<file path="config.mk">
export PLATFORM = ihp-sg13g2
export DESIGN_NAME = uart_tx_ctrl
export DESIGN_NICKNAME = d
export VERILOG_FILES = /design/src/rtl/uart_tx_ctrl.sv
export SDC_FILE = /design/constraint.sdc
export NUM_CORES = 1
export LEC_CHECK = 0
export BUFFER_PORTS_ARGS = -buffer_cell sg13g2_buf_2
export CORE_ASPECT_RATIO = 0.7
export CORE_MARGIN = 20
export CORE_UTILIZATION = 30
export DETAILED_ROUTE_END_ITERATION = 7
export GPL_ROUTABILITY_DRIVEN = 1
export GPL_TIMING_DRIVEN = 0
export PLACE_DENSITY = 0.51
export SYNTH_ARGS = -nofsm -noshare
export SYNTH_HDL_FRONTEND = slang
export SYNTH_SLANG_ARGS = --single-unit
</file>
<file path="constraint.sdc">
create_clock -name clk -period 1.7 [get_ports clk]
set_clock_uncertainty 0.2 [all_clocks]
set_input_delay 0.34 -clock clk [delete_from_list [all_inputs] [get_ports clk]]
set_output_delay 0.34 -clock clk [all_outputs]
set_load 0.02 [all_outputs]
</file>
<file path="src/rtl/uart_tx_ctrl.sv">
// UART transmit controller: serialises one DATA_BITS word per handshake as start, data (LSB first), optional parity, stop bits.
// Latency: tx drops for the start bit on the handshake edge; done pulses (1+DATA_BITS+parity+STOP_BITS)*CLKS_PER_BIT cycles later.
// Backpressure: in_ready is high only in IDLE (including the done cycle), so a held in_valid waits for the current frame to finish.
//
// Ports:
//   clk       - single clock, rising edge
//   rst       - synchronous active-low reset
//   in_data   - word to send, captured only on in_valid && in_ready
//   in_valid  - source has a word
//   in_ready  - controller can accept a word this cycle
//   tx        - registered serial line, idle high
//   busy      - a frame is in progress
//   done      - one-cycle pulse in the first idle cycle after the last stop bit

module uart_tx_ctrl #(
    parameter int CLKS_PER_BIT = 434,
    parameter int DATA_BITS    = 8,
    parameter int PARITY       = 0,
    parameter int STOP_BITS    = 1
) (
    input  logic                 clk,
    input  logic                 rst,
    input  logic [DATA_BITS-1:0] in_data,
    input  logic                 in_valid,
    output logic                 in_ready,
    output logic                 tx,
    output logic                 busy,
    output logic                 done
);

    // Parameter legality
    if (CLKS_PER_BIT < 2) begin : g_err_clks
        $error("uart_tx_ctrl: CLKS_PER_BIT must be >= 2");
    end
    if (DATA_BITS < 5 || DATA_BITS > 9) begin : g_err_data
        $error("uart_tx_ctrl: DATA_BITS must be in 5..9");
    end
    if (PARITY < 0 || PARITY > 2) begin : g_err_par
        $error("uart_tx_ctrl: PARITY must be 0 (none), 1 (odd) or 2 (even)");
    end
    if (STOP_BITS < 1 || STOP_BITS > 2) begin : g_err_stop
        $error("uart_tx_ctrl: STOP_BITS must be 1 or 2");
    end

    localparam int CW = $clog2(CLKS_PER_BIT);
    localparam int BW = $clog2(DATA_BITS);

    localparam logic [CW-1:0] BAUD_LAST = CW'(CLKS_PER_BIT - 1);
    localparam logic [BW-1:0] DATA_LAST = BW'(DATA_BITS - 1);
    localparam logic [BW-1:0] STOP_LAST = BW'(STOP_BITS - 1);
    // Odd parity is the complement of the data XOR
    localparam logic          ODD_FLIP  = (PARITY == 1);

    typedef enum logic [2:0] {
        S_IDLE,
        S_START,
        S_DATA,
        S_PAR,
        S_STOP
    } state_t;

    state_t                 r_state;
    logic [CW-1:0]          r_baud;
    logic [BW-1:0]          r_bit;
    logic [DATA_BITS-1:0]   r_shift;
    logic                   r_par;
    logic                   r_tx;
    logic                   r_busy;
    logic                   r_done;

    logic                   w_tick;
    logic                   w_hs;

    assign w_tick   = (r_baud == BAUD_LAST);
    assign in_ready = (r_state == S_IDLE) && rst;
    assign w_hs     = in_valid && in_ready;

    assign tx   = r_tx;
    assign busy = r_busy;
    assign done = r_done;

    always_ff @(posedge clk) begin
        if (!rst) begin
            r_state <= S_IDLE;
            r_baud  <= '0;
            r_bit   <= '0;
            r_shift <= '0;
            r_par   <= 1'b0;
            r_tx    <= 1'b1;
            r_busy  <= 1'b0;
            r_done  <= 1'b0;
        end else begin
            r_done <= 1'b0;

            // Baud counter runs in every non-idle state and wraps on the bit-end tick
            if (r_state == S_IDLE || w_tick) begin
                r_baud <= '0;
            end else begin
                r_baud <= r_baud + CW'(1);
            end

            case (r_state)
                S_IDLE: begin
                    if (w_hs) begin
                        // Parity is fixed at capture so later in_data changes cannot leak in
                        r_shift <= in_data;
                        r_par   <= (^in_data) ^ ODD_FLIP;
                        r_bit   <= '0;
                        r_tx    <= 1'b0;
                        r_busy  <= 1'b1;
                        r_state <= S_START;
                    end
                end

                S_START: begin
                    if (w_tick) begin
                        r_tx    <= r_shift[0];
                        r_shift <= r_shift >> 1;
                        r_bit   <= '0;
                        r_state <= S_DATA;
                    end
                end

                S_DATA: begin
                    if (w_tick) begin
                        if (r_bit == DATA_LAST) begin
                            r_bit <= '0;
                            if (PARITY != 0) begin
                                r_tx    <= r_par;
                                r_state <= S_PAR;
                            end else begin
                                r_tx    <= 1'b1;
                                r_state <= S_STOP;
                            end
                        end else begin
                            r_tx    <= r_shift[0];
                            r_shift <= r_shift >> 1;
                            r_bit   <= r_bit + BW'(1);
                        end
                    end
                end

                S_PAR: begin
                    if (w_tick) begin
                        r_tx    <= 1'b1;
                        r_bit   <= '0;
                        r_state <= S_STOP;
                    end
                end

                S_STOP: begin
                    // Bit counter is reused to count stop-bit periods
                    if (w_tick) begin
                        if (r_bit == STOP_LAST) begin
                            r_bit   <= '0;
                            r_busy  <= 1'b0;
                            r_done  <= 1'b1;
                            r_state <= S_IDLE;
                        end else begin
                            r_bit <= r_bit + BW'(1);
                        end
                    end
                end

                default: begin
                    r_tx    <= 1'b1;
                    r_busy  <= 1'b0;
                    r_state <= S_IDLE;
                end
            endcase
        end
    end

endmodule

</file>
==> metrics.csv, run 1 <==
metric,value,unit
outcome,"complete, no violations",
Routed Antenna Nets,0,
Fin. Hold Viols,0,
GPL Wtd Cong,0.4836,
Via density,5.511,
Worst setup SP type,register,
placed inst area,3055,sq um
post-route cell area,3146,sq um
Inst Count DP,216,
Metal3 Routed Length,2481,um
first-pass GRT wire length,7696,um
synthesized cell area,2689,sq um
htree depth,2,
critical path class,register to output pin,
Peak VDD IR,2792,uV
max cap viols,0,
Slew Limit Fails,0,
Syn Inst Count,169,
DR WL Metal4,13,um
Setup TNS,0,ns
Vert. Die Dim,119.2,um
Final HPWL DP,3628,um
# IOs,15,
hold_sp,r_shift[6],
reg2reg path depth,11,
PwrDens,395.9,nW/um^2
DRC,0,
Pre-Repair DR Iteration Count,4,
grt ovf,0,
Post-CTS Setup Inserts,0,
most frequent cells in the layout,"dfrbpq_1 (26), tiehi (26), nand2_1 (21)",
Netlist cell types,31,
total CTS buffers,5,
ratio of cells with drive above 1 in the final layout,13.90,%
number of global-route vias before repair,1376,
Non-Filler Instances,223,
final net count,234,
die width,153.2,um
max-fanout violation count,0,
Post-Place Setup Slack,-0.03073,ns
die area,18260,sq um
crit-path max FO,8,
"Min Clock Period, post-route",1.588,ns
Metal2 WL,2045,um
worst endpoint required time,1.16,ns
crit share post-route,93.41,%
Worst Hold Depth,2,
Max Clk Rate,0.6297,GHz
largest net degree at the start of global routing,9,
"Clk pin slew, worst setup/hold paths",0.05,ns
final setup vio count,0,
# diodes,0,
P&R area growth vs syn,17.00,%
via count,1229,
crit path capture type,output pin,
"Clk Latency, worst-skew pair",0.19,ns
worst hold path class,register to register,
RSZ-0062 raised after global routing,no,
"reg-to-reg slack, setup",0.12,ns
buffers added on ports,14,
antenna violations before repair,0,
total track usage,3.639,%
row count,20,
hold slack,0.09859,ns
Rel. slew slack,87.32,%
Slew @ Worst Pin,0.3179,ns
total power,1.246,mW
TAP cells,0,
CTS tree,done,
wire per inst,20.37,um
reg2reg start,r_state[1],
Leak,340.6,nW
Hold Buf Count CTS,0,
CP arrival,1.05,ns
Initial Util,31.53,%
worst min-delay path endpoint,r_shift[6],
Setup WS post-layout,0.1120,ns
Mapped Avg Cell Area,15.91,sq um
Root Driver,buf_4,
synthesized flop and latch total,26,
clock buffer depth,2,
top layer in use,Metal5,
core area,8528,sq um
post_cts resized,1,
drt initial violations,26,
sequential element share of the synthesized area,47.37,%
Ys Warns,1,
clock sinks,26,
final wirelength,4542,um
Worst R2R End,r_shift[0],
final core utilization,36.89,%
[worst max path at each step]
stage,start,end,slack (ns),cells after the start
detailed placement,r_state[1],r_shift[0],-0.03,11
finish,r_state[2],in_ready,0.11,5
global placement,rst,r_bit[0],0.1,6
global route,r_state[2],in_ready,0.01,5
CTS,r_state[1],r_shift[0],0.01,10
floorplan,r_baud[0],r_shift[0],0.42,7
[registers in the layout (all words and copies together) (netlist names)]
signal   count
busy         1
r_bit        3
tx           1
r_shift      8
r_state      3
done         1
r_baud       9
[area by class of cell]
cell class                      instances  area, sq um
Buffer                                  8        90.72
Inverter                                9        48.99
Fill cell                             575         5382
Tie cell                               26        188.7
Clock buffer                            5        72.58
Sequential cell                        26         1274
Timing Repair Buffer                   22        192.3
Clock inverter                          2        10.89
Multi-Input combinational cell        125         1268
[layer usage]
metal,vias to the layer above,track usage [%]
Metal3,8,7.154
Metal1,687,-
Metal5,-,0
Metal2,532,7.385
Metal4,2,0
[power by group]
group | switching (mW) | internal [mW]
clock | 0.135 | 0.113
combinational | 0.0700 | 0.0581
sequential | 0.0138 | 0.856
[synth_stat cells]
| cell type | count | area [sq um] |
|---|---|---|
| a21oi_1 | 6 | 54.43 |
| a221oi_1 | 2 | 29.03 |
| a22oi_1 | 2 | 21.70 |
| and2_1 | 5 | 45.36 |
| and3_1 | 2 | 25.40 |
| buf_1 | 4 | 29.03 |
| buf_2 | 1 | 9.072 |
| buf_4 | 2 | 29.03 |
| buf_8 | 1 | 23.59 |
| dfrbpq_1 | 26 | 1274 |
| inv_1 | 9 | 48.99 |
| mux2_1 | 7 | 127.0 |
| nand2_1 | 21 | 152.4 |
| nand2_2 | 1 | 10.89 |
| nand2b_1 | 1 | 9.072 |
| nand3_1 | 10 | 90.72 |
| nand3b_1 | 2 | 25.40 |
| nand4_1 | 12 | 130.6 |
| nor2_1 | 15 | 108.9 |
| nor2_2 | 2 | 21.77 |
| nor2b_1 | 1 | 9.072 |
| nor3_1 | 3 | 27.22 |
| nor4_1 | 2 | 21.77 |
| nor4_2 | 1 | 21.77 |
| o21ai_1 | 16 | 145.2 |
| or2_1 | 2 | 18.14 |
| or3_1 | 1 | 12.70 |
| or4_1 | 1 | 14.52 |
| tiehi | 1 | 7.258 |
| xnor2_1 | 7 | 101.6 |
| xor2_1 | 3 | 43.55 |
[critical path, cell delays in order, from the launching register on]
cell	delay [ns]
dfrbpq_1	0.20
buf_2	0.10
buf_1	0.14
nor2b_1	0.17
and2_1	0.14
buf_2	0.11
[cells by family after synthesis]
logic type	Yosys count	share of synthesized area (%)
flops	26	47.37
buf+inv	17	5.196
simple gates	82	27.73
mux	7	4.723
compound gates	26	9.309
other cells	1	0.2699
xor+xnor	10	5.398
Power figures use the tool's default switching activity.
==> run 2: changes to the inputs <==
--- a/config.mk
+++ b/config.mk
@@ -5,6 +5,7 @@
 export SDC_FILE = /design/constraint.sdc
 export NUM_CORES = 1
 export LEC_CHECK = 0
+export ABC_AREA = 1
 export BUFFER_PORTS_ARGS = -buffer_cell sg13g2_buf_2
 export CORE_ASPECT_RATIO = 0.7
 export CORE_MARGIN = 20
==> metrics.csv, run 2 <==
metric,value,unit
outcome,"complete, no violations",
hold slack,0.09886,ns
crit-path max FO,8,
PwrDens,626.8,nW/um^2
total power,1.950,mW
largest family of logic cells by synthesized area,simple AND/OR/NAND/NOR gates,
multiplexer area fraction after synthesis,0,%
Via density,4.930,
max-fanout violation count,0,
worst endpoint required time,1.16,ns
Mapped Avg Cell Area,14.03,sq um
Yosys top cell area share,47.53,%
biggest registers after layout,"r_baud: 9 flops, r_shift: 8 flops",
final core utilization,36.49,%
largest net degree at the start of global routing,9,
prevailing post-synth register cell,dfrbpq_1,
CP arrival,1.04,ns
clock sinks,26,
critical path class,input pin to output pin,
crit path capture type,output pin,
Slew @ Worst Pin,0.2132,ns
P&R area growth vs syn,16.11,%
die width,153.0,um
CTS tree,done,
number of flip-flops in the largest register,9,
Slew Limit Fails,0,
via count,1193,
critical path startpoint,rst,
DR WL Metal4,17,um
critical-path cell list,buf_8 > buf_2 > inv_1 > buf_1 > buf_2 > nor2_1 > buf_2,
Max Clk Rate,0.6346,GHz
Netlist cell types,21,
Leak,342.1,nW
row count,20,
Ys Warns,1,
first-pass GRT wire length,7365,um
Fin. Hold Viols,0,
antenna violations before repair,0,
synthesized flop and latch total,26,
top-count cell post-synth,nor2_1,
"top cells by count, synth","nor2_1 (38), dfrbpq_1 (26), nand2_1 (23)",
# IOs,15,
Initial Util,31.43,%
TAP cells,0,
DRC,0,
CP dominant cell by count,buf_2,
number of global-route vias before repair,1344,
"area leader, netlist",dfrbpq_1,
crit share post-route,92.70,%
drt initial violations,24,
Syn Inst Count,191,
htree depth,2,
max cap viols,0,
die area,18210,sq um
simple-gate share of the synthesized area,34.19,%
Worst setup SP type,input pin,
RSZ-0062 raised after global routing,no,
total CTS buffers,5,
Vert. Die Dim,119.1,um
fraction of the mapped netlist area in compound gates,11.58,%
buffers added on ports,13,
reg2reg path depth,9,
Reg with most FFs,r_baud,
Synth area leaders,"dfrbpq_1 (48%), nor2_1 (10%), a21oi_1 (7.1%)",
ratio of cells with drive above 1 in the final layout,18.18,%
GPL Wtd Cong,0.4662,
Inst Count DP,233,
CP max-delay cell,buf_2,
Critical Path End,in_ready,
wire per inst,18.13,um
"most common cell after layout, fill and taps aside",nor2_1,
sequential element share of the synthesized area,47.53,%
Final HPWL DP,3560,um
synthesized cell area,2680,sq um
clock buffer depth,2,
"Min Clock Period, post-route",1.576,ns
core area,8528,sq um
final net count,253,
Hold Buf Count CTS,0,
reg2reg start,r_state[0],
Metal3 Routed Length,2160,um
Routed Antenna Nets,0,
grt ovf,0,
Metal2 WL,2211,um
most frequent cells in the layout,"nor2_1 (38), tiehi (26), dfrbpq_1 (25)",
# diodes,0,
Peak VDD IR,10780,uV
"Clk Latency, worst-skew pair",0.19,ns
Pre-Repair DR Iteration Count,4,
worst hold path class,input pin to register,
Rel. slew slack,91.50,%
XOR/XNOR share of the synthesized area,0,%
Non-Filler Instances,242,
"Largest stage delay, worst path",0.13,ns
Worst R2R End,r_shift[7],
final setup vio count,0,
"reg-to-reg slack, setup",0.17,ns
total track usage,3.518,%
Root Driver,buf_4,
"Clk pin slew, worst setup/hold paths",0.05,ns
final wirelength,4388,um
==> run 2: worst min path at each step <==
| stage | start | end | cells past startpoint |
|---|---|---|---|
| floorplan | r_baud[0] | r_baud[0] | 1 |
| global placement | r_shift[7] | r_shift[7] | 2 |
| detailed placement | r_bit[1] | r_bit[1] | 2 |
| CTS | rst | r_state[2] | 3 |
| global route | rst | r_state[1] | 3 |
| finish | rst | r_state[2] | 3 |
==> run 2: final cells by class <==
class / instances / area, sq um
fillers: 593 / 5416
flip-flops and latches: 26 / 1276
multi-input cells: 142 / 1227
tie cells: 26 / 188.7
repair buffers: 19 / 165.1
inverters: 18 / 108.9
clock buffers: 5 / 72.58
plain buffers: 4 / 63.50
clock inverters: 2 / 10.89
==> run 2: critical path, delay by kind of cell <==
family	cells	cell delay (ns)
buffers and inverters	6	0.59
AND/OR/NAND/NOR	1	0.10
==> run 2: per-layer routing <==
metal | track usage (%) | vias to the layer above | part of all wire (%)
Metal1 | - | 707 | -
Metal2 | 7.720 | 482 | 50
Metal3 | 6.488 | 4 | 49
Metal4 | 0 | 0 | 0.39
Metal5 | 0 | - | 0
==> run 2: what timing repair did <==
item | in CTS | in global routing
pin swaps | 0 | 1
setup buffers | 0 | 2
cloned | 0 | 0
setup endpoints to repair | 1 | 6
resized for setup | 1 | 2
==> run 2: stage by stage <==
step           instance area [sq um]  setup WS [ns]  TNS [ns]
6_report                        3112         0.1241         0
5_1_grt                         3112        0.01067         0
4_1_cts                         3094        0.02597         0
3_5_place_dp                    3008        -0.1166   -0.7527
3_3_place_gp                    2979         0.2445         0
2_1_floorplan                   2861         0.3812         0
==> run 2: kinds of logic (layout without fill, tap and decap cells) <==
group	count (synthesis)	after routing
AOI/OAI and AO/OA	33	33
other	1	26
and+or+nand+nor	109	109
buffers and inverters	22	48
DFF	26	26
==> run 2: report_power, final <==
part | internal (mW) | switching (mW) | total, mW
Clock | 0.113 | 0.136 | 0.249
Sequential | 1.02 | 0.0699 | 1.09
Combinational | 0.246 | 0.368 | 0.613
Total | 1.38 | 0.573 | 1.95
==> run 3: changes to the inputs <==
--- a/config.mk
+++ b/config.mk
@@ -6,14 +6,14 @@
 export NUM_CORES = 1
 export LEC_CHECK = 0
 export ABC_AREA = 1
-export BUFFER_PORTS_ARGS = -buffer_cell sg13g2_buf_2
+export BUFFER_PORTS_ARGS = -buffer_cell sg13g2_buf_4
 export CORE_ASPECT_RATIO = 0.7
 export CORE_MARGIN = 20
 export CORE_UTILIZATION = 30
 export DETAILED_ROUTE_END_ITERATION = 7
 export GPL_ROUTABILITY_DRIVEN = 1
 export GPL_TIMING_DRIVEN = 0
-export PLACE_DENSITY = 0.51
+export PLACE_DENSITY_LB_ADDON = 0.1
 export SYNTH_ARGS = -nofsm -noshare
 export SYNTH_HDL_FRONTEND = slang
 export SYNTH_SLANG_ARGS = --single-unit
==> constraint.sdc (replaced) <==
create_clock -name clk -period 1.8 [get_ports clk]
set_clock_uncertainty 0.2 [all_clocks]
set_input_delay 0.36 -clock clk [delete_from_list [all_inputs] [get_ports clk]]
set_output_delay 0.36 -clock clk [all_outputs]
set_load 0.02 [all_outputs]
==> metrics.csv, run 3 (synthesis gave the netlist of run 2 again) <==
metric,value,unit
GPL Wtd Cong,0.4656,
total power,1.859,mW
via count,1213,
P&R area growth vs syn,18.14,%
worst endpoint required time,1.24,ns
"reg-to-reg slack, setup",0.26,ns
Setup WS post-layout,0.1362,ns
antenna violations before repair,0,
core area,8528,sq um
Worst setup SP type,input pin,
reg2reg path depth,12,
Metal2 WL,2156,um
placed inst area,3079,sq um
row count,20,
"Clk pin slew, worst setup/hold paths",0.05,ns
Initial Util,31.43,%
clock buffer depth,2,
total CTS buffers,5,
top layer in use,Metal4,
die width,153.0,um
max-fanout violation count,0,
grt ovf,0,
most frequent cells in the layout,"nor2_1 (38), dfrbpq_1 (26), tiehi (26)",
htree depth,2,
reg2reg start,r_state[2],
"most common cell after layout, fill and taps aside",nor2_1,
"Min Clock Period, post-route",1.664,ns
buffers added on ports,13,
number of global-route vias before repair,1330,
critical path's top delay family,buffers and inverters,
Peak VDD IR,3766,uV
DRC,0,
CP arrival,1.10,ns
Slew Limit Fails,0,
DR WL Metal4,20,um
area taken by multi-input logic gates,1227,sq um
FF+latch area,1274,sq um
# IOs,15,
number of flip-flops in the largest register,9,
crit-path max FO,8,
total track usage,3.612,%
first-pass GRT wire length,7588,um
Final HPWL DP,3559,um
Via density,5.054,
Hold Buf Count CTS,0,
critical path class,input pin to output pin,
Fin. Hold Viols,0,
Slew @ Worst Pin,0.1907,ns
post-route cell area,3166,sq um
critical-path cell list,buf_8 > buf_2 > inv_1 > buf_1 > buf_2 > nor2_1 > buf_4,
outcome,"complete, no violations",
final setup vio count,0,
hold_sp,r_shift[3],
final net count,251,
CTS tree,done,
Max Clk Rate,0.6010,GHz
wire per inst,18.44,um
number of buffers and inverters on the critical path,6,
Routed Antenna Nets,0,
Post-CTS Setup Inserts,0,
# diodes,0,
final wirelength,4426,um
ratio of cells with drive above 1 in the final layout,17.92,%
CP max-delay cell,buf_4,
biggest registers after layout,"r_baud: 9 flops, r_shift: 8 flops",
critical path startpoint,rst,
Root Driver,buf_4,
drt initial violations,55,
largest net degree at the start of global routing,9,
Vert. Die Dim,119.1,um
crit share post-route,92.44,%
post_cts resized,0,
CP dominant cell by count,buf_2,
Worst R2R End,r_shift[5],
Stages on worst setup path,7,
Metal3 Routed Length,2249,um
max cap viols,0,
die area,18210,sq um
worst hold path class,register to register,
clock sinks,26,
RSZ-0062 raised after global routing,no,
Leak,340.0,nW
PwrDens,587.2,nW/um^2
Rel. slew slack,92.40,%
Reg with most FFs,r_baud,
Pre-Repair DR Iteration Count,4,
"Largest stage delay, worst path",0.14,ns
Post-Place Setup Slack,-0.01692,ns
fillcell total,587,
"Clk Latency, worst-skew pair",0.19,ns
crit path capture type,output pin,
TAP cells,0,
Critical Path End,in_ready,
run 3: changes by cell type in the layout (fill, tap and decap cells not counted), sizes merged:
cell	change
buf	-2
run 3: worst min path at each step:
stage | endpoint | cells after the start | slack [ns]
global placement | r_shift[7] | 2 | 0.09
CTS | r_shift[7] | 2 | 0.11
floorplan | r_baud[0] | 1 | 0.07
global route | r_shift[3] | 2 | 0.13
detailed placement | r_shift[7] | 2 | 0.09
finish | r_shift[3] | 2 | 0.10
run 3: per-layer routing:
| layer | global-route usage (%) | vias up |
|---|---|---|
| Metal3 | 6.944 | 9 |
| Metal2 | 7.540 | 499 |
| Metal4 | 0 | 0 |
| Metal5 | 0 | - |
| Metal1 | - | 705 |
run 3: final cells by class:
cell class	instances	area share [%]
Inverter	18	3.438
Timing Repair Buffer	17	6.991
Clock inverter	2	0.3438
Tie cell	26	5.960
Sequential cell	26	40.23
Buffer	4	2.006
Clock buffer	5	2.292
Multi-Input combinational cell	142	38.74
run 3: tightest hold or removal path: cells and delay by family, from the launching register on:
family / cells / cell delay (ns)
DFF: 1 / 0.18
and+or+nand+nor: 1 / 0.03
AOI/OAI and AO/OA: 1 / 0.06
run 3: report_power, final:
group,switching (mW),internal [mW],total [mW]
clock,0.125,0.106,0.231
sequential,0.0648,0.961,1.03
combinational,0.355,0.247,0.602
run 3: stage by stage:
stage               cells   TNS, ns  utilization (%)  hold slack [ns]
floorplan             216         0                -          0.07342
global placement      229         0            35.77          0.08945
detailed placement    233  -0.06567            36.11          0.09266
CTS                   240         0            37.09           0.1077
global route          240         0            37.13           0.1255
finish                240         0            37.13           0.1030
